Note: the PDK is modified. The flow below ran on ASAP7 with modified .lib files, in which the cells' delays, pin capacitances and power were randomly rescaled. The results are therefore not those of the original ASAP7. The other PDK files (.lef, .gds, wire RC) are unchanged.

===== config.mk =====
export PLATFORM = asap7
export DESIGN_NAME = fetch_unit
export DESIGN_NICKNAME = d
export VERILOG_FILES = /design/src/rtl/fetch_pkg.sv /design/src/rtl/fetch_unit_if_id_reg.sv /design/src/rtl/fetch_unit.sv
export SDC_FILE = /design/constraint.sdc
export NUM_CORES = 1
export LEC_CHECK = 0
export BC_NLDM_LIB_FILES = /design/modified/asap7sc7p5t_AO_RVT_FF_nldm_211120.lib /design/modified/asap7sc7p5t_INVBUF_RVT_FF_nldm_220122.lib /design/modified/asap7sc7p5t_OA_RVT_FF_nldm_211120.lib /design/modified/asap7sc7p5t_SIMPLE_RVT_FF_nldm_211120.lib /design/modified/asap7sc7p5t_SEQ_RVT_FF_nldm_220123.lib
export BUFFER_PORTS_ARGS = -buffer_cell BUFx4_ASAP7_75t_R
export CAP_MARGIN = 20
export CORE_UTILIZATION = 55
export CORNER = BC
export CTS_CLUSTER_DIAMETER = 15
export CTS_CLUSTER_SIZE = 24
export DETAILED_ROUTE_END_ITERATION = 16
export PLACE_DENSITY = 0.85
export SLEW_MARGIN = 20
export SYNTH_ARGS = -nofsm -noshare
export SYNTH_HDL_FRONTEND = slang
export SYNTH_SLANG_ARGS = --single-unit

===== constraint.sdc =====
# times in ps, capacitances in fF
create_clock -name clk -period 570 [get_ports clk]
set_input_delay 57 -clock clk [delete_from_list [all_inputs] [get_ports clk]]
set_output_delay 57 -clock clk [all_outputs]
set_load 0.5 [all_outputs]

===== src/rtl/fetch_pkg.sv =====
// Shared types and default sizing for the instruction fetch stage.
package fetch_pkg;

   localparam int XLEN_DEF       = 32;
   localparam int RESET_PC_DEF   = 0;
   localparam int IMEM_DEPTH_DEF = 64;

   typedef enum logic [1:0] {
      S_BOOT  = 2'd0,
      S_RUN   = 2'd1,
      S_FAULT = 2'd2
   } fetch_state_t;

endpackage


===== src/rtl/fetch_unit_if_id_reg.sv =====
// IF/ID pipeline slot: holds one fetched instruction and its word address.
// Priority is flush, then load, then drain.
module if_id_reg
   import fetch_pkg::*;
#(
   parameter int XLEN = XLEN_DEF
) (
   input  logic            clk,
   input  logic            rst_n,
   input  logic            i_load,
   input  logic            i_drain,
   input  logic            i_flush,
   input  logic [XLEN-1:0] i_instr,
   input  logic [XLEN-1:0] i_pc,
   output logic            o_valid,
   output logic [XLEN-1:0] o_instr,
   output logic [XLEN-1:0] o_pc
);

   logic            r_valid;
   logic [XLEN-1:0] r_instr;
   logic [XLEN-1:0] r_pc;

   always_ff @(posedge clk) begin
      if (!rst_n) begin
         r_valid <= 1'b0;
         r_instr <= '0;
         r_pc    <= '0;
      end else if (i_flush) begin
         r_valid <= 1'b0;
      end else if (i_load) begin
         r_valid <= 1'b1;
         r_instr <= i_instr;
         r_pc    <= i_pc;
      end else if (i_drain) begin
         r_valid <= 1'b0;
      end
   end

   assign o_valid = r_valid;
   assign o_instr = r_instr;
   assign o_pc    = r_pc;

endmodule


===== src/rtl/fetch_unit.sv =====
// Instruction fetch stage: owns the PC, captures the combinational IMEM word
// into the IF/ID slot. Optional perf counters under FETCH_PERF_EN.
//
// state   | meaning
// S_BOOT  | one idle cycle after reset while the IMEM clears
// S_RUN   | normal sequential fetch
// S_FAULT | PC left the IMEM range; waits for a redirect
module fetch_unit
   import fetch_pkg::*;
#(
   parameter int XLEN       = XLEN_DEF,
   parameter int RESET_PC   = RESET_PC_DEF,
   parameter int IMEM_DEPTH = IMEM_DEPTH_DEF
) (
   input  logic            clk,
   input  logic            rst_n,
   output logic [XLEN-1:0] o_imem_addr,
   input  logic [XLEN-1:0] i_imem_rdata,
   input  logic            i_redirect_valid,
   input  logic [XLEN-1:0] i_redirect_pc,
   output logic            o_id_valid,
   input  logic            i_id_ready,
   output logic [XLEN-1:0] o_id_instr,
   output logic [XLEN-1:0] o_id_pc,
   output logic            o_fetch_fault
`ifdef FETCH_PERF_EN
   ,
   output logic [31:0]     o_perf_fetch_cnt,
   output logic [31:0]     o_perf_stall_cnt
`endif
);

   fetch_state_t    r_state;
   logic [XLEN-1:0] r_pc;
   logic            r_fault;

   logic w_valid;
   logic w_slot_free;
   logic w_in_range;
   logic w_run;
   logic w_accept;
   logic w_fault_hit;

   assign w_slot_free = !w_valid || i_id_ready;
   assign w_in_range  = (r_pc < XLEN'(IMEM_DEPTH));
   assign w_run       = (r_state == S_RUN);
   assign w_accept    = w_run && w_slot_free && w_in_range;
   assign w_fault_hit = w_run && w_slot_free && !w_in_range;

   // Redirect outranks every state transition, including the boot cycle.
   always_ff @(posedge clk) begin
      if (!rst_n) begin
         r_state <= S_BOOT;
         r_pc    <= XLEN'(RESET_PC);
         r_fault <= 1'b0;
      end else if (i_redirect_valid) begin
         r_state <= S_RUN;
         r_pc    <= i_redirect_pc;
         r_fault <= 1'b0;
      end else begin
         case (r_state)
            S_BOOT: r_state <= S_RUN;
            S_RUN: begin
               if (w_accept) begin
                  r_pc <= r_pc + XLEN'(1);
               end else if (w_fault_hit) begin
                  r_fault <= 1'b1;
                  r_state <= S_FAULT;
               end
            end
            S_FAULT: r_state <= S_FAULT;
            default: r_state <= S_BOOT;
         endcase
      end
   end

   if_id_reg #(
      .XLEN (XLEN)
   ) u_if_id_reg (
      .clk     (clk),
      .rst_n   (rst_n),
      .i_load  (w_accept && !i_redirect_valid),
      .i_drain (w_valid && i_id_ready),
      .i_flush (i_redirect_valid),
      .i_instr (i_imem_rdata),
      .i_pc    (r_pc),
      .o_valid (w_valid),
      .o_instr (o_id_instr),
      .o_pc    (o_id_pc)
   );

   assign o_imem_addr   = r_pc;
   assign o_id_valid    = w_valid;
   assign o_fetch_fault = r_fault;

`ifdef FETCH_PERF_EN
   logic [31:0] r_perf_fetch_cnt;
   logic [31:0] r_perf_stall_cnt;

   always_ff @(posedge clk) begin
      if (!rst_n) begin
         r_perf_fetch_cnt <= '0;
         r_perf_stall_cnt <= '0;
      end else begin
         if (w_accept)
            r_perf_fetch_cnt <= r_perf_fetch_cnt + 32'd1;
         if (w_valid && !i_id_ready)
            r_perf_stall_cnt <= r_perf_stall_cnt + 32'd1;
      end
   end

   assign o_perf_fetch_cnt = r_perf_fetch_cnt;
   assign o_perf_stall_cnt = r_perf_stall_cnt;
`endif

endmodule


===== asap7_excerpts/config.mk =====
# Some lines of asap7/config.mk
# The design's config.mk overrides what is set with ?=.
export DONT_USE_CELLS          = *x1p*_ASAP7* *xp*_ASAP7*
export DONT_USE_CELLS          += SDF* ICG*
export PLACE_DENSITY ?= 0.60
export MIN_ROUTING_LAYER       ?= M2
export MIN_CLK_ROUTING_LAYER   ?= M4
export MAX_ROUTING_LAYER       ?= M7

===== asap7_excerpts/tech.lef =====
# Some lines of asap7/lef/asap7_tech_1x_201209.lef
LAYER M2
  TYPE ROUTING ;
  DIRECTION HORIZONTAL ;
  WIDTH 0.018 ;
  PITCH 0.045 0.036 ;
END M2
LAYER M3
  TYPE ROUTING ;
  DIRECTION VERTICAL ;
  PITCH 0.036 ;
  WIDTH 0.018 ;
END M3
LAYER M4
  TYPE ROUTING ;
  DIRECTION HORIZONTAL ;
  PITCH 0.048 ;
  WIDTH 0.024 ;
END M4
LAYER M5
  TYPE ROUTING ;
  DIRECTION VERTICAL ;
  PITCH 0.048 ;
  WIDTH 0.024 ;
END M5
LAYER M6
  TYPE ROUTING ;
  DIRECTION HORIZONTAL ;
  PITCH 0.064 ;
  WIDTH 0.032 ;
END M6
LAYER M7
  TYPE ROUTING ;
  DIRECTION VERTICAL ;
  PITCH 0.064 ;
  WIDTH 0.032 ;
  TYPE ROUTING ;
  DIRECTION VERTICAL ;
END M7
# Some lines of asap7/lef/asap7sc7p5t_28_R_1x_220121a.lef
SITE asap7sc7p5t
  CLASS CORE ;
  SIZE 0.054 BY 0.270 ;
END asap7sc7p5t

===== asap7_excerpts/setRC.tcl =====
# Some lines of asap7/setRC.tcl
# Resistance in kohm and capacitance in fF, per um of wire. Final timing uses extracted values instead.
set_layer_rc -layer M2 -resistance 4.62311E-02 -capacitance 1.84542E-01
set_layer_rc -layer M3 -resistance 3.63251E-02 -capacitance 1.53955E-01
set_layer_rc -layer M4 -resistance 2.03083E-02 -capacitance 1.89434E-01
set_layer_rc -layer M5 -resistance 1.93005E-02 -capacitance 1.71593E-01
set_layer_rc -layer M6 -resistance 1.18619E-02 -capacitance 1.76146E-01
set_layer_rc -layer M7 -resistance 1.25311E-02 -capacitance 1.47030E-01
set_wire_rc -signal -resistance 3.23151E-02 -capacitance 1.73323E-01
set_wire_rc -clock -resistance 5.13971E-02 -capacitance 1.44549E-01

===== asap7_excerpts/modified/cells.lib =====
/* modified .lib: these are not the original PDK's values */
/* Excerpt of the modified library that the flow read. Cells: for some kinds of gate, the type with
   the most total area after synthesis of run 1. Some cells of the worst setup path after synthesis
   of run 1 are included. Some of that path's arcs have their delay table, with only the index
   points near the path's slews and loads. Of an arc's conditions, only those that set its delay on
   the path are kept. The other tables are samples, cut to their first index points. Units and
   nominal conditions, the same in each file, are given once. Everything else is left out. */
/* /design/modified/asap7sc7p5t_AO_RVT_FF_nldm_211120.lib (modified) */
library (asap7sc7p5t_AO_RVT_FF_nldm_211120) {
  delay_model : table_lookup;
  capacitive_load_unit (1,ff);
  leakage_power_unit : "1pW";
  time_unit : "1ps";
  voltage_unit : "1V";
  input_threshold_pct_fall : 50;
  input_threshold_pct_rise : 50;
  nom_voltage : 0.77;
  output_threshold_pct_fall : 50;
  output_threshold_pct_rise : 50;
  slew_lower_threshold_pct_fall : 10;
  slew_lower_threshold_pct_rise : 10;
  slew_upper_threshold_pct_fall : 90;
  slew_upper_threshold_pct_rise : 90;
  lu_table_template (delay_template_7x7_x1) {
    variable_1 : input_net_transition;
    variable_2 : total_output_net_capacitance;
  }
  cell (AO21x1_ASAP7_75t_R) {
    area : 0.08748;
    leakage_power () {
      value : 166.491;
    }
    pin (Y) {
      direction : output;
      function : "(A1 * A2) + (B)";
      timing () {
        related_pin : "A1";
        timing_sense : positive_unate;
        timing_type : combinational;
        cell_rise (delay_template_7x7_x1) {
          index_1 ("5, 10, 20");
          index_2 ("0.72, 1.44, 2.88");
          values ( \
            "13.1669, 15.5959, 19.9466", \
            "14.1044, 16.5374, 20.8823", \
            "15.6567, 18.1341, 22.5253" \
          );
        }
      }
    }
    pin (A1) {
      direction : input;
      capacitance : 0.626208;
      rise_capacitance : 0.626208;
      fall_capacitance : 0.617713;
    }
    pin (A2) {
      direction : input;
      capacitance : 0.640515;
      rise_capacitance : 0.640515;
      fall_capacitance : 0.640341;
    }
    pin (B) {
      direction : input;
      capacitance : 0.640808;
      rise_capacitance : 0.633086;
      fall_capacitance : 0.640808;
    }
  }
}
/* /design/modified/asap7sc7p5t_INVBUF_RVT_FF_nldm_220122.lib (modified) */
library (asap7sc7p5t_INVBUF_RVT_FF_nldm_211120) {
  lu_table_template (delay_template_7x7_x1) {
    variable_1 : input_net_transition;
    variable_2 : total_output_net_capacitance;
  }
  cell (BUFx2_ASAP7_75t_R) {
    area : 0.0729;
    leakage_power () {
      value : 115.682;
    }
    pin (Y) {
      direction : output;
      function : "A";
      timing () {
        related_pin : "A";
        timing_sense : positive_unate;
        timing_type : combinational;
        cell_rise (delay_template_7x7_x1) {
          index_1 ("5, 10");
          index_2 ("1.44, 2.88, 5.76");
          values ( \
            "12.3197, 14.54, 18.477", \
            "13.8, 16.0146, 19.9541" \
          );
        }
      }
    }
    pin (A) {
      direction : input;
      capacitance : 0.565501;
      rise_capacitance : 0.565501;
      fall_capacitance : 0.565172;
    }
  }
  cell (INVx1_ASAP7_75t_R) {
    area : 0.04374;
    leakage_power () {
      value : 69.4725;
    }
    pin (Y) {
      direction : output;
      function : "!A";
      timing () {
        related_pin : "A";
        timing_sense : negative_unate;
        timing_type : combinational;
        cell_rise (delay_template_7x7_x1) {
          index_1 ("5, 10");
          index_2 ("0.72, 1.44");
          values ( \
            "7.36173, 10.1609", \
            "9.45669, 12.5445" \
          );
        }
      }
    }
    pin (A) {
      direction : input;
      capacitance : 0.656367;
      rise_capacitance : 0.656331;
      fall_capacitance : 0.656367;
    }
  }
}
/* /design/modified/asap7sc7p5t_OA_RVT_FF_nldm_211120.lib (modified) */
library (asap7sc7p5t_OA_RVT_FF_nldm_211120) {
  lu_table_template (delay_template_7x7_x1) {
    variable_1 : input_net_transition;
    variable_2 : total_output_net_capacitance;
  }
  power_lut_template (power_template_7x7_x1) {
    variable_1 : input_transition_time;
    variable_2 : total_output_net_capacitance;
  }
  cell (OA211x2_ASAP7_75t_R) {
    area : 0.11664;
    leakage_power () {
      value : 145.028;
    }
    pin (Y) {
      direction : output;
      function : "(A1 * B * C) + (A2 * B * C)";
      timing () {
        related_pin : "C";
        timing_sense : positive_unate;
        timing_type : combinational;
        when : "(A1 * A2 * B)";
        cell_fall (delay_template_7x7_x1) {
          index_1 ("20, 40");
          index_2 ("1.44, 2.88, 5.76");
          values ( \
            "35.7855, 39.0588, 44.2243", \
            "43.7315, 47.0071, 52.1578" \
          );
        }
      }
      internal_power () {
        related_pin : "C";
        when : "(!A1 * A2 * B)";
        rise_power (power_template_7x7_x1) {
          index_1 ("5, 10, 20");
          index_2 ("1.44, 2.88");
          values ( \
            "0.22494, 0.23082", \
            "0.222854, 0.228535", \
            "0.220265, 0.225065" \
          );
        }
      }
    }
    pin (A1) {
      direction : input;
      capacitance : 0.579048;
      rise_capacitance : 0.574204;
      fall_capacitance : 0.579048;
    }
    pin (A2) {
      direction : input;
      capacitance : 0.610348;
      rise_capacitance : 0.609972;
      fall_capacitance : 0.610348;
    }
    pin (B) {
      direction : input;
      capacitance : 0.467608;
      rise_capacitance : 0.467608;
      fall_capacitance : 0.460411;
    }
    pin (C) {
      direction : input;
      capacitance : 0.478569;
      rise_capacitance : 0.478569;
      fall_capacitance : 0.469882;
    }
  }
}
/* /design/modified/asap7sc7p5t_SIMPLE_RVT_FF_nldm_211120.lib (modified) */
library (asap7sc7p5t_SIMPLE_RVT_FF_nldm_250407) {
  lu_table_template (delay_template_7x7) {
    variable_1 : input_net_transition;
    variable_2 : total_output_net_capacitance;
  }
  power_lut_template (power_template_7x7) {
    variable_1 : input_transition_time;
    variable_2 : total_output_net_capacitance;
  }
  cell (AND3x1_ASAP7_75t_R) {
    area : 0.08748;
    cell_leakage_power : 73.5098;
    leakage_power () {
      value : 73.5098;
    }
    pin (Y) {
      direction : output;
      function : "(A * B * C)";
      timing () {
        related_pin : "A";
        timing_sense : positive_unate;
        timing_type : combinational;
        cell_rise (delay_template_7x7) {
          index_1 ("5, 10, 20");
          index_2 ("0.72, 1.44, 2.88");
          values ( \
            "15.0723, 17.522, 21.7049", \
            "16.2739, 18.7099, 22.8864", \
            "18.6558, 21.1046, 25.2942" \
          );
        }
      }
    }
    pin (A) {
      direction : input;
      capacitance : 0.692521;
      rise_capacitance : 0.691567;
      fall_capacitance : 0.692521;
    }
    pin (B) {
      direction : input;
      capacitance : 0.649194;
      rise_capacitance : 0.649194;
      fall_capacitance : 0.637353;
    }
    pin (C) {
      direction : input;
      capacitance : 0.684142;
      rise_capacitance : 0.684142;
      fall_capacitance : 0.671487;
    }
  }
  cell (NAND2x1_ASAP7_75t_R) {
    area : 0.08748;
    cell_leakage_power : 86.1669;
    leakage_power () {
      value : 86.1669;
    }
    pin (Y) {
      direction : output;
      function : "(!A) + (!B)";
      timing () {
        related_pin : "A";
        timing_sense : negative_unate;
        timing_type : combinational;
        cell_rise (delay_template_7x7) {
          index_1 ("5, 10, 20");
          index_2 ("0.72, 1.44");
          values ( \
            "7.59984, 9.56206", \
            "9.2061, 11.18", \
            "12.0484, 14.3971" \
          );
        }
      }
      internal_power () {
        related_pin : "B";
        rise_power (power_template_7x7) {
          index_1 ("5, 10");
          index_2 ("0.72, 1.44");
          values ( \
            "0.189064, 0.206708", \
            "0.172438, 0.187746" \
          );
        }
      }
    }
    pin (A) {
      direction : input;
      capacitance : 1.39188;
      rise_capacitance : 1.39188;
      fall_capacitance : 1.34845;
    }
    pin (B) {
      direction : input;
      capacitance : 1.39391;
      rise_capacitance : 1.39183;
      fall_capacitance : 1.39391;
    }
  }
  cell (NOR2x2_ASAP7_75t_R) {
    area : 0.1458;
    pin (Y) {
      direction : output;
      function : "(!A * !B)";
      timing () {
        related_pin : "A";
        timing_sense : negative_unate;
        timing_type : combinational;
        cell_fall (delay_template_7x7) {
          index_1 ("20, 40");
          index_2 ("1.44, 2.88");
          values ( \
            "15.5376, 18.879", \
            "19.9774, 24.3723" \
          );
        }
      }
    }
    pin (A) {
      direction : input;
      capacitance : 2.04506;
      rise_capacitance : 1.97762;
      fall_capacitance : 2.04506;
    }
    pin (B) {
      direction : input;
      capacitance : 2.15978;
      rise_capacitance : 2.15978;
      fall_capacitance : 2.15569;
    }
  }
  cell (NOR3x1_ASAP7_75t_R) {
    area : 0.16038;
    cell_leakage_power : 63.5176;
    leakage_power () {
      value : 63.5176;
    }
    pin (Y) {
      direction : output;
      function : "(!A * !B * !C)";
    }
    pin (A) {
      direction : input;
      capacitance : 1.39217;
      rise_capacitance : 1.39217;
      fall_capacitance : 1.3876;
    }
    pin (B) {
      direction : input;
      capacitance : 1.3546;
      rise_capacitance : 1.3068;
      fall_capacitance : 1.3546;
    }
    pin (C) {
      direction : input;
      capacitance : 1.31648;
      rise_capacitance : 1.26349;
      fall_capacitance : 1.31648;
    }
  }
  cell (OR4x2_ASAP7_75t_R) {
    area : 0.11664;
    pin (Y) {
      direction : output;
      function : "(A) + (B) + (C) + (D)";
      timing () {
        related_pin : "D";
        timing_sense : positive_unate;
        timing_type : combinational;
        cell_fall (delay_template_7x7) {
          index_1 ("20, 40");
          index_2 ("2.88, 5.76, 11.52");
          values ( \
            "53.1304, 60.6291, 72.9174", \
            "56.8957, 64.4018, 76.7096" \
          );
        }
      }
    }
    pin (A) {
      direction : input;
      capacitance : 0.742357;
      rise_capacitance : 0.742357;
      fall_capacitance : 0.74106;
    }
    pin (B) {
      direction : input;
      capacitance : 0.693786;
      rise_capacitance : 0.680568;
      fall_capacitance : 0.693786;
    }
    pin (C) {
      direction : input;
      capacitance : 0.691202;
      rise_capacitance : 0.67742;
      fall_capacitance : 0.691202;
    }
    pin (D) {
      direction : input;
      capacitance : 0.711578;
      rise_capacitance : 0.696095;
      fall_capacitance : 0.711578;
    }
  }
  cell (OR5x1_ASAP7_75t_R) {
    area : 0.11664;
    cell_leakage_power : 141.574;
    leakage_power () {
      value : 141.574;
    }
    pin (Y) {
      direction : output;
      function : "(A) + (B) + (C) + (D) + (E)";
      timing () {
        related_pin : "C";
        timing_sense : positive_unate;
        timing_type : combinational;
        cell_fall (delay_template_7x7) {
          index_1 ("20, 40, 80");
          index_2 ("0.72, 1.44, 2.88, 5.76");
          values ( \
            "46.438, 50.9789, 58.3424, 70.4926", \
            "51.1089, 55.7277, 63.1439, 75.3446", \
            "58.1602, 62.8864, 70.5603, 83.0813" \
          );
        }
      }
    }
    pin (A) {
      direction : input;
      capacitance : 0.641094;
      rise_capacitance : 0.641094;
      fall_capacitance : 0.638943;
    }
    pin (B) {
      direction : input;
      capacitance : 0.5904;
      rise_capacitance : 0.577525;
      fall_capacitance : 0.5904;
    }
    pin (C) {
      direction : input;
      capacitance : 0.588136;
      rise_capacitance : 0.574636;
      fall_capacitance : 0.588136;
    }
    pin (D) {
      direction : input;
      capacitance : 0.588594;
      rise_capacitance : 0.574046;
      fall_capacitance : 0.588594;
    }
    pin (E) {
      direction : input;
      capacitance : 0.634663;
      rise_capacitance : 0.619188;
      fall_capacitance : 0.634663;
    }
  }
}
/* /design/modified/asap7sc7p5t_SEQ_RVT_FF_nldm_220123.lib (modified) */
library (asap7sc7p5t_SEQ_RVT_FF_nldm_220123) {
  lu_table_template (delay_template_7x7) {
    variable_1 : input_net_transition;
    variable_2 : total_output_net_capacitance;
  }
  power_lut_template (passive_power_template_7x1) {
    variable_1 : input_transition_time;
  }
  cell (DFFHQNx1_ASAP7_75t_R) {
    area : 0.2916;
    leakage_power () {
      value : 200.428;
    }
    pin (QN) {
      direction : output;
      function : "IQN";
      timing () {
        related_pin : "CLK";
        timing_sense : non_unate;
        timing_type : rising_edge;
        cell_rise (delay_template_7x7) {
          index_1 ("5, 10");
          index_2 ("2.88, 5.76");
          values ( \
            "60.3967, 73.3423", \
            "62.5825, 75.5572" \
          );
        }
      }
    }
    pin (CLK) {
      direction : input;
      capacitance : 0.50113;
      rise_capacitance : 0.496751;
      fall_capacitance : 0.50113;
      internal_power () {
        when : "(!D * !QN)";
        fall_power (passive_power_template_7x1) {
          index_1 ("5, 10, 20");
          values ( \
            "0.656944, 0.651641, 0.646922" \
          );
        }
      }
    }
    pin (D) {
      direction : input;
      capacitance : 0.596496;
      rise_capacitance : 0.596496;
      fall_capacitance : 0.594486;
    }
    ff (IQN,IQNN) {
      clocked_on : "CLK";
      next_state : "!D";
    }
  }
}

# results with the modified .lib
Cells and area after synthesis of run 1, for the excerpt's cell types --
Cells by type:
- DFFHQNx1 | count 100, area of all instances 29.160 µm²
- OA211x2 | count 54, area of all instances 6.299 µm²
- NAND2x1 | count 57, area of all instances 4.986 µm²
- INVx1 | count 102, area of all instances 4.461 µm²
- AND3x1 | count 32, area of all instances 2.799 µm²
- BUFx2 | count 30, area of all instances 2.187 µm²
- AO21x1 | count 18, area of all instances 1.575 µm²
- OR5x1 | count 4, area of all instances 0.467 µm²
- OR4x2 | count 2, area of all instances 0.233 µm²
- NOR3x1 | count 1, area of all instances 0.160 µm²
- NOR2x2 | count 1, area of all instances 0.146 µm²
- types not in the excerpt (12) | count 58, area of all instances 6.109 µm²
- total | count 459, area of all instances 58.582 µm²

Cell delays on the worst setup path before layout of run 1 --
No wires, ideal clock.
Launch: path kind register to register, clock arrival at the launching flip-flop 0.0 ps
Arcs:
- DFFHQNx1 | pins CLK to QN, transitions rise to rise, input transition 0.0 ps, fanout 3, output load 3.27 fF, arc delay 59.9 ps, arrival at the output 59.9 ps
- NOR2x2 | pins A to Y, transitions rise to fall, input transition 39.9 ps, fanout 3, output load 1.89 fF, arc delay 21.3 ps, arrival at the output 81.3 ps
- OR5x1 | pins C to Y, transitions fall to fall, input transition 23.2 ps, fanout 3, output load 1.98 fF, arc delay 54.5 ps, arrival at the output 135.8 ps
- OR4x2 | pins D to Y, transitions fall to fall, input transition 26.0 ps, fanout 5, output load 4.56 fF, arc delay 58.6 ps, arrival at the output 194.4 ps
- OR5x1 | pins E to Y, transitions fall to fall, input transition 29.0 ps, fanout 2, output load 1.46 fF, arc delay 54.5 ps, arrival at the output 248.9 ps
- OA211x2 | pins C to Y, transitions fall to fall, input transition 22.8 ps, fanout 1, output load 0.59 fF, arc delay 35.0 ps, arrival at the output 283.9 ps
At the end point: arrival 283.9 ps, required time 554.4 ps, path slack 270.5 ps

# results with the modified .lib
==> impl_metrics.tcl, run 1 <==
set metrics [dict create \
    cts.sinks 100 \
    power.density_mw_per_mm2 5590 \
    cpPeakStageDelay_ps 85 \
    post_drt_wl_per_cell_microns 1.77 \
    reg2reg_from "u_if_id_reg.o_valid" \
    path_cells "NOR2x2 > OR5x1 > OR5x2 > BUFx6f > NAND2x1 > OA211x2" \
    grt_use_total_pct 9.75 \
    cp_num_buf_inv 1 \
    fin_cells 686 \
    path_delay_family "simple AND/OR/NAND/NOR gates" \
    detail_route.wirelength_mm 1.21 \
    num_rows 37 \
    via_per_inst 6.18 \
    cp.depth 6 \
    ys_seq_area_share_pct 49.8 \
    ys_ff_latch 100 \
    dr.pass1.iters 4 \
    reg2reg_to "u_if_id_reg.o_instr[18]" \
    synth.net_count 527 \
    synth.largest_area_cell "DFFHQNx1" \
    route.m4.wl_microns 160 \
    initialDrtViolationCount 82 \
    ctsHoldBuffers 0 \
    m2Wirelength_microns 458 \
    die_area_sq_um 152 \
    cts_inserted_buffers 9 \
    routed-via-count 4238 \
    post-route-period-util_pct 61.0 \
    nets 675 \
    drc 0 \
    synth_cell_types 23 \
    cpMaxStageDelayCell "OR5x2" \
    gp_congestion 0.532 \
    worst_hold_path.num_cells 2 \
    path_clk_slew_ps 38 \
    postCtsSetupRepairBufs 0 \
    period_minus_slack_ps 348 \
    synthTopCellsByArea "DFFHQNx1, OA211x2, NAND2x1, INVx1, AND3x1" \
    crit_path_start_kind "flip-flop" \
    antenna_cells 0 \
    slew-limit-headroom_pct 28.6 \
    synthTopCellsByCount "INVx1, DFFHQNx1, NAND2x1" \
    synth_area_per_cell_sq_um 0.128 \
    cts_tree "built" \
    synth_cells 459 \
    io-pin-count 166 \
    ant_nets 0 \
    layout-drive-gt1-share_pct 45.3 \
    wl_m3_microns 513 \
    tightest_slew_ps 229 \
    clk_path_buf_depth 2 \
    ys.flop_type "DFFHQNx1" \
    ff2ff_setup_slack_ps 222 \
    initial_core_util_pct 57.2 \
    grt_pass1_vias 4153 \
    die_h_microns 12.3 \
    startpoint "u_if_id_reg.o_valid" \
    p_leak_nw 69.8 \
    syn_area_sq_um 58.6 \
    status "complete, no violations" \
    critical_path_class "reg2reg" \
    grt_start_max_net_pins 98 \
    hold_viol_final 0 \
    placement.cell_area_sq_um 75.7 \
    crit_end "u_if_id_reg.o_instr[18]" \
    tns_ps 0 \
    synth_top_area_share_pct 49.8 \
    cts_resized 0 \
    reg2reg_depth 6 \
    die_x_microns 12.3 \
    critPathRequiredTime_ps 607 \
    peakVddDrop_v 0.00217 \
    h-tree-depth 3 \
    core_sq_um 102 \
    rsz0062_at_grt "no" \
    final_area_sq_um 77.8 \
    max_freq_mhz 2880 \
    drv_cap 0 \
    seqCellArea_sq_um 29.2 \
    synth_warnings 1 \
    grt-ovfl-total 0 \
    synth_most_common_cell "INVx1" \
    area_growth_pct 32.8 \
    clk_latency_ps 49 \
    drv_slew 0 \
    end_kind "flip-flop" \
    cts-root-buf "BUFx2" \
    async_flop_share_pct 0 \
    fillers 513 \
    min_path_type "in2reg" \
    grt_pass1_wl_mm 1.93 \
    crit_fanout 67 \
    dp_hpwl_microns 911 \
    finalSetupViolCount 0 \
    multiInputGateArea_sq_um 22.8 \
    dp.cells 670 \
    crit_arrival_ps 385 \
    postLayoutCoreUtil_pct 75.9 \
    portBuffers 165 \
    skew_ps 4.76 \
]
how the worst min path moves through the flow:
| stage | startpoint | to | slack [ps] |
|---|---|---|---|
| global placement | u_if_id_reg.o_pc[29] | u_if_id_reg.o_pc[29] | 54 |
| global route | i_redirect_pc[14] | o_imem_addr[14] | 20 |
| CTS | i_imem_rdata[18] | u_if_id_reg.o_instr[18] | 24 |
| detailed placement | u_if_id_reg.o_pc[6] | u_if_id_reg.o_pc[6] | 54 |
| floorplan | o_fetch_fault | o_fetch_fault | 52 |
| finish | i_imem_rdata[18] | u_if_id_reg.o_instr[18] | 25 |
metal layers:
metal,share of wire (%),vias up,track usage (%)
M5,6.6,0,4.46
M4,13,88,4.97
M2,38,2121,21.4
M6,0,0,0
M7,0,-,0
M1,-,1766,-
M3,42,263,17.6
report_power, final:
part           internal [mW]  switching (mW)  total, mW
combinational         0.0329          0.0239     0.0568
clock                 0.0270           0.102      0.129
sequential             0.243         0.00654      0.249
total                  0.302           0.132      0.435
cells in the final DEF (no fill, tap or decap), types with 9 or more instances in the layout:
| cell type | synthesis | final |
|---|---|---|
| DFFHQNx1 | 100 | 100 |
| OA211x2 | 54 | 54 |
| INVx1 | 102 | 101 |
| AND2x2 | 27 | 27 |
| BUFx4 | 0 | 165 |
| BUFx2 | 30 | 9 |
| AO21x1 | 18 | 18 |
| AND4x1 | 9 | 9 |
| AND3x1 | 32 | 32 |
| NAND2x1 | 57 | 57 |
layout make-up:
| class | count | area share [%] |
|---|---|---|
| sequential | 100 | 37.5 |
| multi-input combinational | 227 | 29.3 |
| timing repair buffer | 167 | 22.0 |
| inverter | 102 | 5.76 |
| tap | 74 | 2.77 |
| clock inverter | 7 | 1.87 |
| clock buffer | 9 | 0.844 |
logic make-up (layout without fill, tap and decap cells):
family	after synthesis	in the layout	synth area share, %
compound gates	91	91	17.7
flops	100	100	49.8
buf+inv	132	285	11.3
simple gates	136	136	21.2
through the flow:
| step | hold slack [ps] | total power [mW] | setup slack, ps |
|---|---|---|---|
| detailed placement | 54.2 | 0.315 | 232 |
| global placement | 54.4 | 0.314 | 234 |
| floorplan | 52.4 | 0.291 | 271 |
| global route | 20.4 | 0.447 | 216 |
| finish | 25.5 | 0.435 | 222 |
| CTS | 24.3 | 0.436 | 230 |
flip-flops by register name, indices dropped and copies added, names as in the netlist:
| register | cells |
|---|---|
| u_if_id_reg.o_instr | 32 |
| o_fetch_fault | 1 |
| r_state | 2 |
| o_imem_addr | 32 |
| u_if_id_reg.o_pc | 32 |
| u_if_id_reg.o_valid | 1 |
Power figures use the tool's default switching activity.
==> run 2: changes to the inputs <==
Settings changed: CORE_UTILIZATION 55 to 51, PLACE_DENSITY 0.85 to 0.8.
Clock period 570 ps to 335 ps, I/O delays scaled along.
# results with the modified .lib
==> impl_metrics.tcl, run 2 (synthesized netlist as in run 1, its figures left out) <==
set metrics [dict create \
    cp_num_buf_inv 1 \
    skew_ps 3.27 \
    cts.sinks 100 \
    nets 679 \
    cpPeakStageDelay_ps 73 \
    die_x_microns 12.7 \
    max_freq_mhz 3220 \
    layout-drive-gt1-share_pct 45.6 \
    slew-limit-headroom_pct 50.8 \
    period_minus_slack_ps 311 \
    crit_fanout 23 \
    tightest_slew_ps 158 \
    multiInputGateArea_sq_um 22.8 \
    startpoint "u_if_id_reg.o_valid" \
    drc 0 \
    reg2reg_depth 6 \
    dr.pass1.iters 4 \
    cts_inserted_buffers 9 \
    path_clk_slew_ps 22 \
    io-pin-count 166 \
    grt-ovfl-total 0 \
    path_delay_family "simple AND/OR/NAND/NOR gates" \
    seqCellArea_sq_um 29.2 \
    cts-root-buf "BUFx4" \
    cts_tree "built" \
    cp.depth 6 \
    rsz0062_at_grt "no" \
    post-route-period-util_pct 92.8 \
    initial_core_util_pct 52.3 \
    postCtsSetupRepairBufs 0 \
    critPathRequiredTime_ps 372 \
    min_path_type "in2reg" \
    antenna_cells 0 \
    dp_hpwl_microns 901 \
    grt_pass1_wl_mm 1.96 \
    p_leak_nw 70.7 \
    crit_path_start_kind "flip-flop" \
    portBuffers 165 \
    h-tree-depth 3 \
    finalSetupViolCount 0 \
    num_rows 39 \
    ant_nets 0 \
    drv_slew 0 \
    initialDrtViolationCount 135 \
    die_h_microns 12.7 \
    final_area_sq_um 78.0 \
    crit_end "u_if_id_reg.o_instr[28]" \
    fillers 587 \
    critical_path_class "reg2reg" \
    detail_route.wirelength_mm 1.21 \
    grt_start_max_net_pins 98 \
    crit_arrival_ps 347 \
    cts_resized 0 \
    status "complete, no violations" \
    ctsHoldBuffers 0 \
    power.density_mw_per_mm2 9590 \
    area_growth_pct 33.2 \
    layout_commonest_cell "BUFx4" \
    routed-via-count 4365 \
    placement.cell_area_sq_um 76.1 \
    reg2reg_to "u_if_id_reg.o_instr[28]" \
    clk_path_buf_depth 2 \
    grt_pass1_vias 4273 \
    hold_viol_final 0 \
    post_drt_wl_per_cell_microns 1.74 \
    dp.cells 678 \
    die_area_sq_um 162 \
    layout_common_cells "BUFx4, INVx1, DFFHQNx1" \
    gp_congestion 0.557 \
    fin_cells 694 \
    clk_latency_ps 47 \
    ff2ff_setup_slack_ps 24 \
    peakVddDrop_v 0.00469 \
    drv_cap 0 \
    end_kind "flip-flop" \
    tns_ps 0 \
    path_cells "NOR2x2 > OR5x1 > OR5x2 > BUFx3 > NAND2x1 > OA211x2" \
    grt_use_total_pct 9.10 \
    core_sq_um 112 \
    reg2reg_from "u_if_id_reg.o_valid" \
    via_per_inst 6.29 \
    cpMaxStageDelayCell "OR5x2" \
]
## run 2: area by class of cell
| cell class | count | share of cell area [%] |
|---|---|---|
| repair buffers | 171 | 22.3 |
| inverters | 102 | 5.74 |
| flip-flops and latches | 100 | 37.4 |
| clock buffers | 10 | 1.48 |
| well taps | 78 | 2.91 |
| clock inverters | 6 | 0.972 |
| multi-input cells | 227 | 29.2 |
## run 2: worst min path at each step
stage                               startpoint                   end  cells after the start
after CTS                    i_redirect_pc[23]       o_imem_addr[23]                      2
after global placement    u_if_id_reg.o_pc[11]  u_if_id_reg.o_pc[11]                      2
final                        i_redirect_pc[26]       o_imem_addr[26]                      2
after detailed placement  u_if_id_reg.o_pc[11]  u_if_id_reg.o_pc[11]                      2
after floorplan               i_redirect_pc[3]        o_imem_addr[3]                      2
after global routing         i_redirect_pc[26]       o_imem_addr[26]                      2
## run 2: worst register-to-register path: stages, from the launching register on
cell      delay [ps]
DFFHQNx1          69
NOR2x2            23
OR5x1             57
OR5x2             73
BUFx3             37
NAND2x1           20
OA211x2           23
## run 2: power by group
group          internal (mW)  switching, mW
clock network         0.0713          0.158
registers              0.412         0.0111
logic                 0.0552         0.0407
total                  0.538          0.210
## run 2: stage by stage
stage / utilization (%) / total power, mW / hold slack, ps / setup slack (ps)
floorplan: - / 0.495 / 40.3 / 35.5
global placement: 68.0 / 0.534 / 54.3 / 26.5
detailed placement: 68.0 / 0.535 / 54.3 / 23.8
CTS: 69.7 / 0.752 / 5.15 / 24.4
global route: 69.7 / 0.769 / 2.94 / 16.3
finish: 69.7 / 0.748 / 6.14 / 24.2
## run 2: metal layers
metal  wire length (microns)  track usage (%)  up-vias
M7                         0                0        -
M6                         0                0        0
M5                        65             3.71        0
M4                       155             5.15       90
M3                       518             16.0      294
M2                       467             20.4     2207
M1                         -                -     1774
==> run 3: changes to the inputs <==
Settings changed: CORE_UTILIZATION 51 to 55, PLACE_DENSITY 0.8 to 0.85.
Clock period 335 ps to 400 ps, I/O delays scaled along.
# results with the modified .lib
==> impl_metrics.tcl, run 3 (synthesized netlist as in run 1, its figures left out) <==
set metrics [dict create \
    cts_tree "built" \
    tightest_slew_ps 156 \
    end_kind "flip-flop" \
    p_total_uw 607 \
    p_comb_share_pct 13.2 \
    routed-via-count 4316 \
    skew_ps 4.75 \
    dr.pass1.iters 2 \
    drc 0 \
    gp_congestion 0.536 \
    p_sw_uw 163 \
    drv_cap 0 \
    m2Wirelength_microns 464 \
    power.clock.fraction_pct 28.4 \
    cts_resized 0 \
    p_sw_share_pct 26.9 \
    grt_use_total_pct 9.94 \
    rsz0062_at_grt "no" \
    period_minus_slack_ps 337 \
    h-tree-depth 3 \
    max_freq_mhz 2970 \
    clk_latency_ps 47 \
    layout_common_cells "BUFx4, INVx1, DFFHQNx1" \
    crit_path_start_kind "flip-flop" \
    num_rows 37 \
    die_area_sq_um 152 \
    finalSetupViolCount 0 \
    path_clk_slew_ps 32 \
    whs_endpoint "u_if_id_reg.o_instr[26]" \
    route.m4.wl_microns 156 \
    peakVddDrop_v 0.00295 \
    ctsHoldBuffers 0 \
    cts.sinks 100 \
    multiInputGateArea_sq_um 22.8 \
    cts_inserted_buffers 9 \
    min_path_type "in2reg" \
    grt_start_max_net_pins 101 \
    area_growth_pct 31.6 \
    wl_m3_microns 519 \
    reg2reg_from "u_if_id_reg.o_valid" \
    reg2reg_to "u_if_id_reg.o_instr[15]" \
    reg2reg_depth 6 \
    p_leak_nw 69.3 \
    crit_fanout 100 \
    internal_power_uw 444 \
    core_sq_um 102 \
    clk_path_buf_depth 2 \
    io-pin-count 166 \
    power_frac_seq_pct 58.4 \
    initial_core_util_pct 57.2 \
    layout_commonest_cell "BUFx4" \
    postCtsSetupRepairBufs 0 \
    cts-root-buf "BUFx2" \
    critPathRequiredTime_ps 433 \
    fillers 545 \
    grt_pass1_vias 4262 \
    worst_hold_path.num_cells 2 \
    antenna_cells 0 \
    status "complete, no violations" \
    drv_slew 0 \
    critical_path_class "reg2reg" \
    post-route-period-util_pct 84.3 \
    ff2ff_setup_slack_ps 63 \
    die_x_microns 12.3 \
    min-delay-start "i_imem_rdata[26]" \
    seqCellArea_sq_um 29.2 \
    crit_arrival_ps 371 \
    ant_nets 0 \
    layout-drive-gt1-share_pct 45.2 \
    slew-limit-headroom_pct 51.2 \
    tns_ps 0 \
    grt_pass1_wl_mm 1.97 \
    portBuffers 165 \
    die_h_microns 12.3 \
    nets 675 \
    initialDrtViolationCount 190 \
    grt-ovfl-total 0 \
    dp_hpwl_microns 918 \
    hold_viol_final 0 \
    post_drt_wl_per_cell_microns 1.79 \
    power.density_mw_per_mm2 7870 \
    detail_route.wirelength_mm 1.23 \
    via_per_inst 6.30 \
]
## run 3: changes by cell type in the layout (fill, tap and decap cells not counted)
cell          previous run  this run
BUFx2                    0        10
BUFx4                  174       165
BUFx3                    5         1
INVx4                    3         1
BUFx12                   1         2
CKINVDCx5p33             1         0
INVx3                    1         2
INVx5                    1         0
## run 3: routing by layer
metal  vias to the layer above  GRT usage, %  part of all wire [%]
M7                           -             0                     0
M3                         257          17.8                    42
M6                           0             0                     0
M2                        2207          21.5                    38
M5                           0          4.89                   7.0
M1                        1765             -                     -
M4                          87          5.24                    13
## run 3: stage by stage
step	cell area, sq um	instances	hold WS (ps)	setup slack [ps]	utilization [%]
after floorplan	58.6	459	46.8	101	-
after global placement	75.7	670	54.4	79.3	73.8
after detailed placement	75.7	670	54.4	74.1	73.8
after CTS	77.1	685	10.0	72.3	75.2
after global routing	77.1	685	5.76	52.8	75.2
final	77.1	685	11.0	62.8	75.2
## run 3: power by group through the flow
| stage | Sequential (mW) | Clock (mW) | Combinational, mW |
|---|---|---|---|
| 2_1_floorplan | 0.366 | 0 | 0.0486 |
| 6_report | 0.354 | 0.172 | 0.0804 |
| 4_1_cts | 0.354 | 0.174 | 0.0807 |
| 3_5_place_dp | 0.367 | 0 | 0.0804 |
| 3_3_place_gp | 0.367 | 0 | 0.0794 |
| 5_1_grt | 0.355 | 0.185 | 0.0842 |
## run 3: worst max path at each step
stage / from / to / slack (ps) / cells past startpoint
floorplan: u_if_id_reg.o_valid / o_imem_addr[2] / 101 / 5
global placement: u_if_id_reg.o_valid / u_if_id_reg.o_instr[13] / 79 / 5
detailed placement: u_if_id_reg.o_valid / u_if_id_reg.o_instr[25] / 74 / 6
CTS: u_if_id_reg.o_valid / u_if_id_reg.o_instr[15] / 72 / 6
global route: u_if_id_reg.o_valid / u_if_id_reg.o_instr[15] / 53 / 6
finish: u_if_id_reg.o_valid / u_if_id_reg.o_instr[15] / 63 / 6
## run 3: cell type report
type | count | share of cell area [%]
Clock inverter | 3 | 0.303
Tap cell | 74 | 2.80
Multi-Input combinational cell | 227 | 29.6
Sequential cell | 100 | 37.8
Inverter | 102 | 5.81
Timing Repair Buffer | 167 | 22.1
Clock buffer | 12 | 1.55
## run 3: worst max-delay path, cell delays in order (launching register included)
cell	delay (ps)
DFFHQNx1	72
NOR2x2	23
OR5x1	56
OR5x2	60
BUFx6f	33
NAND2x1	22
OA211x2	26
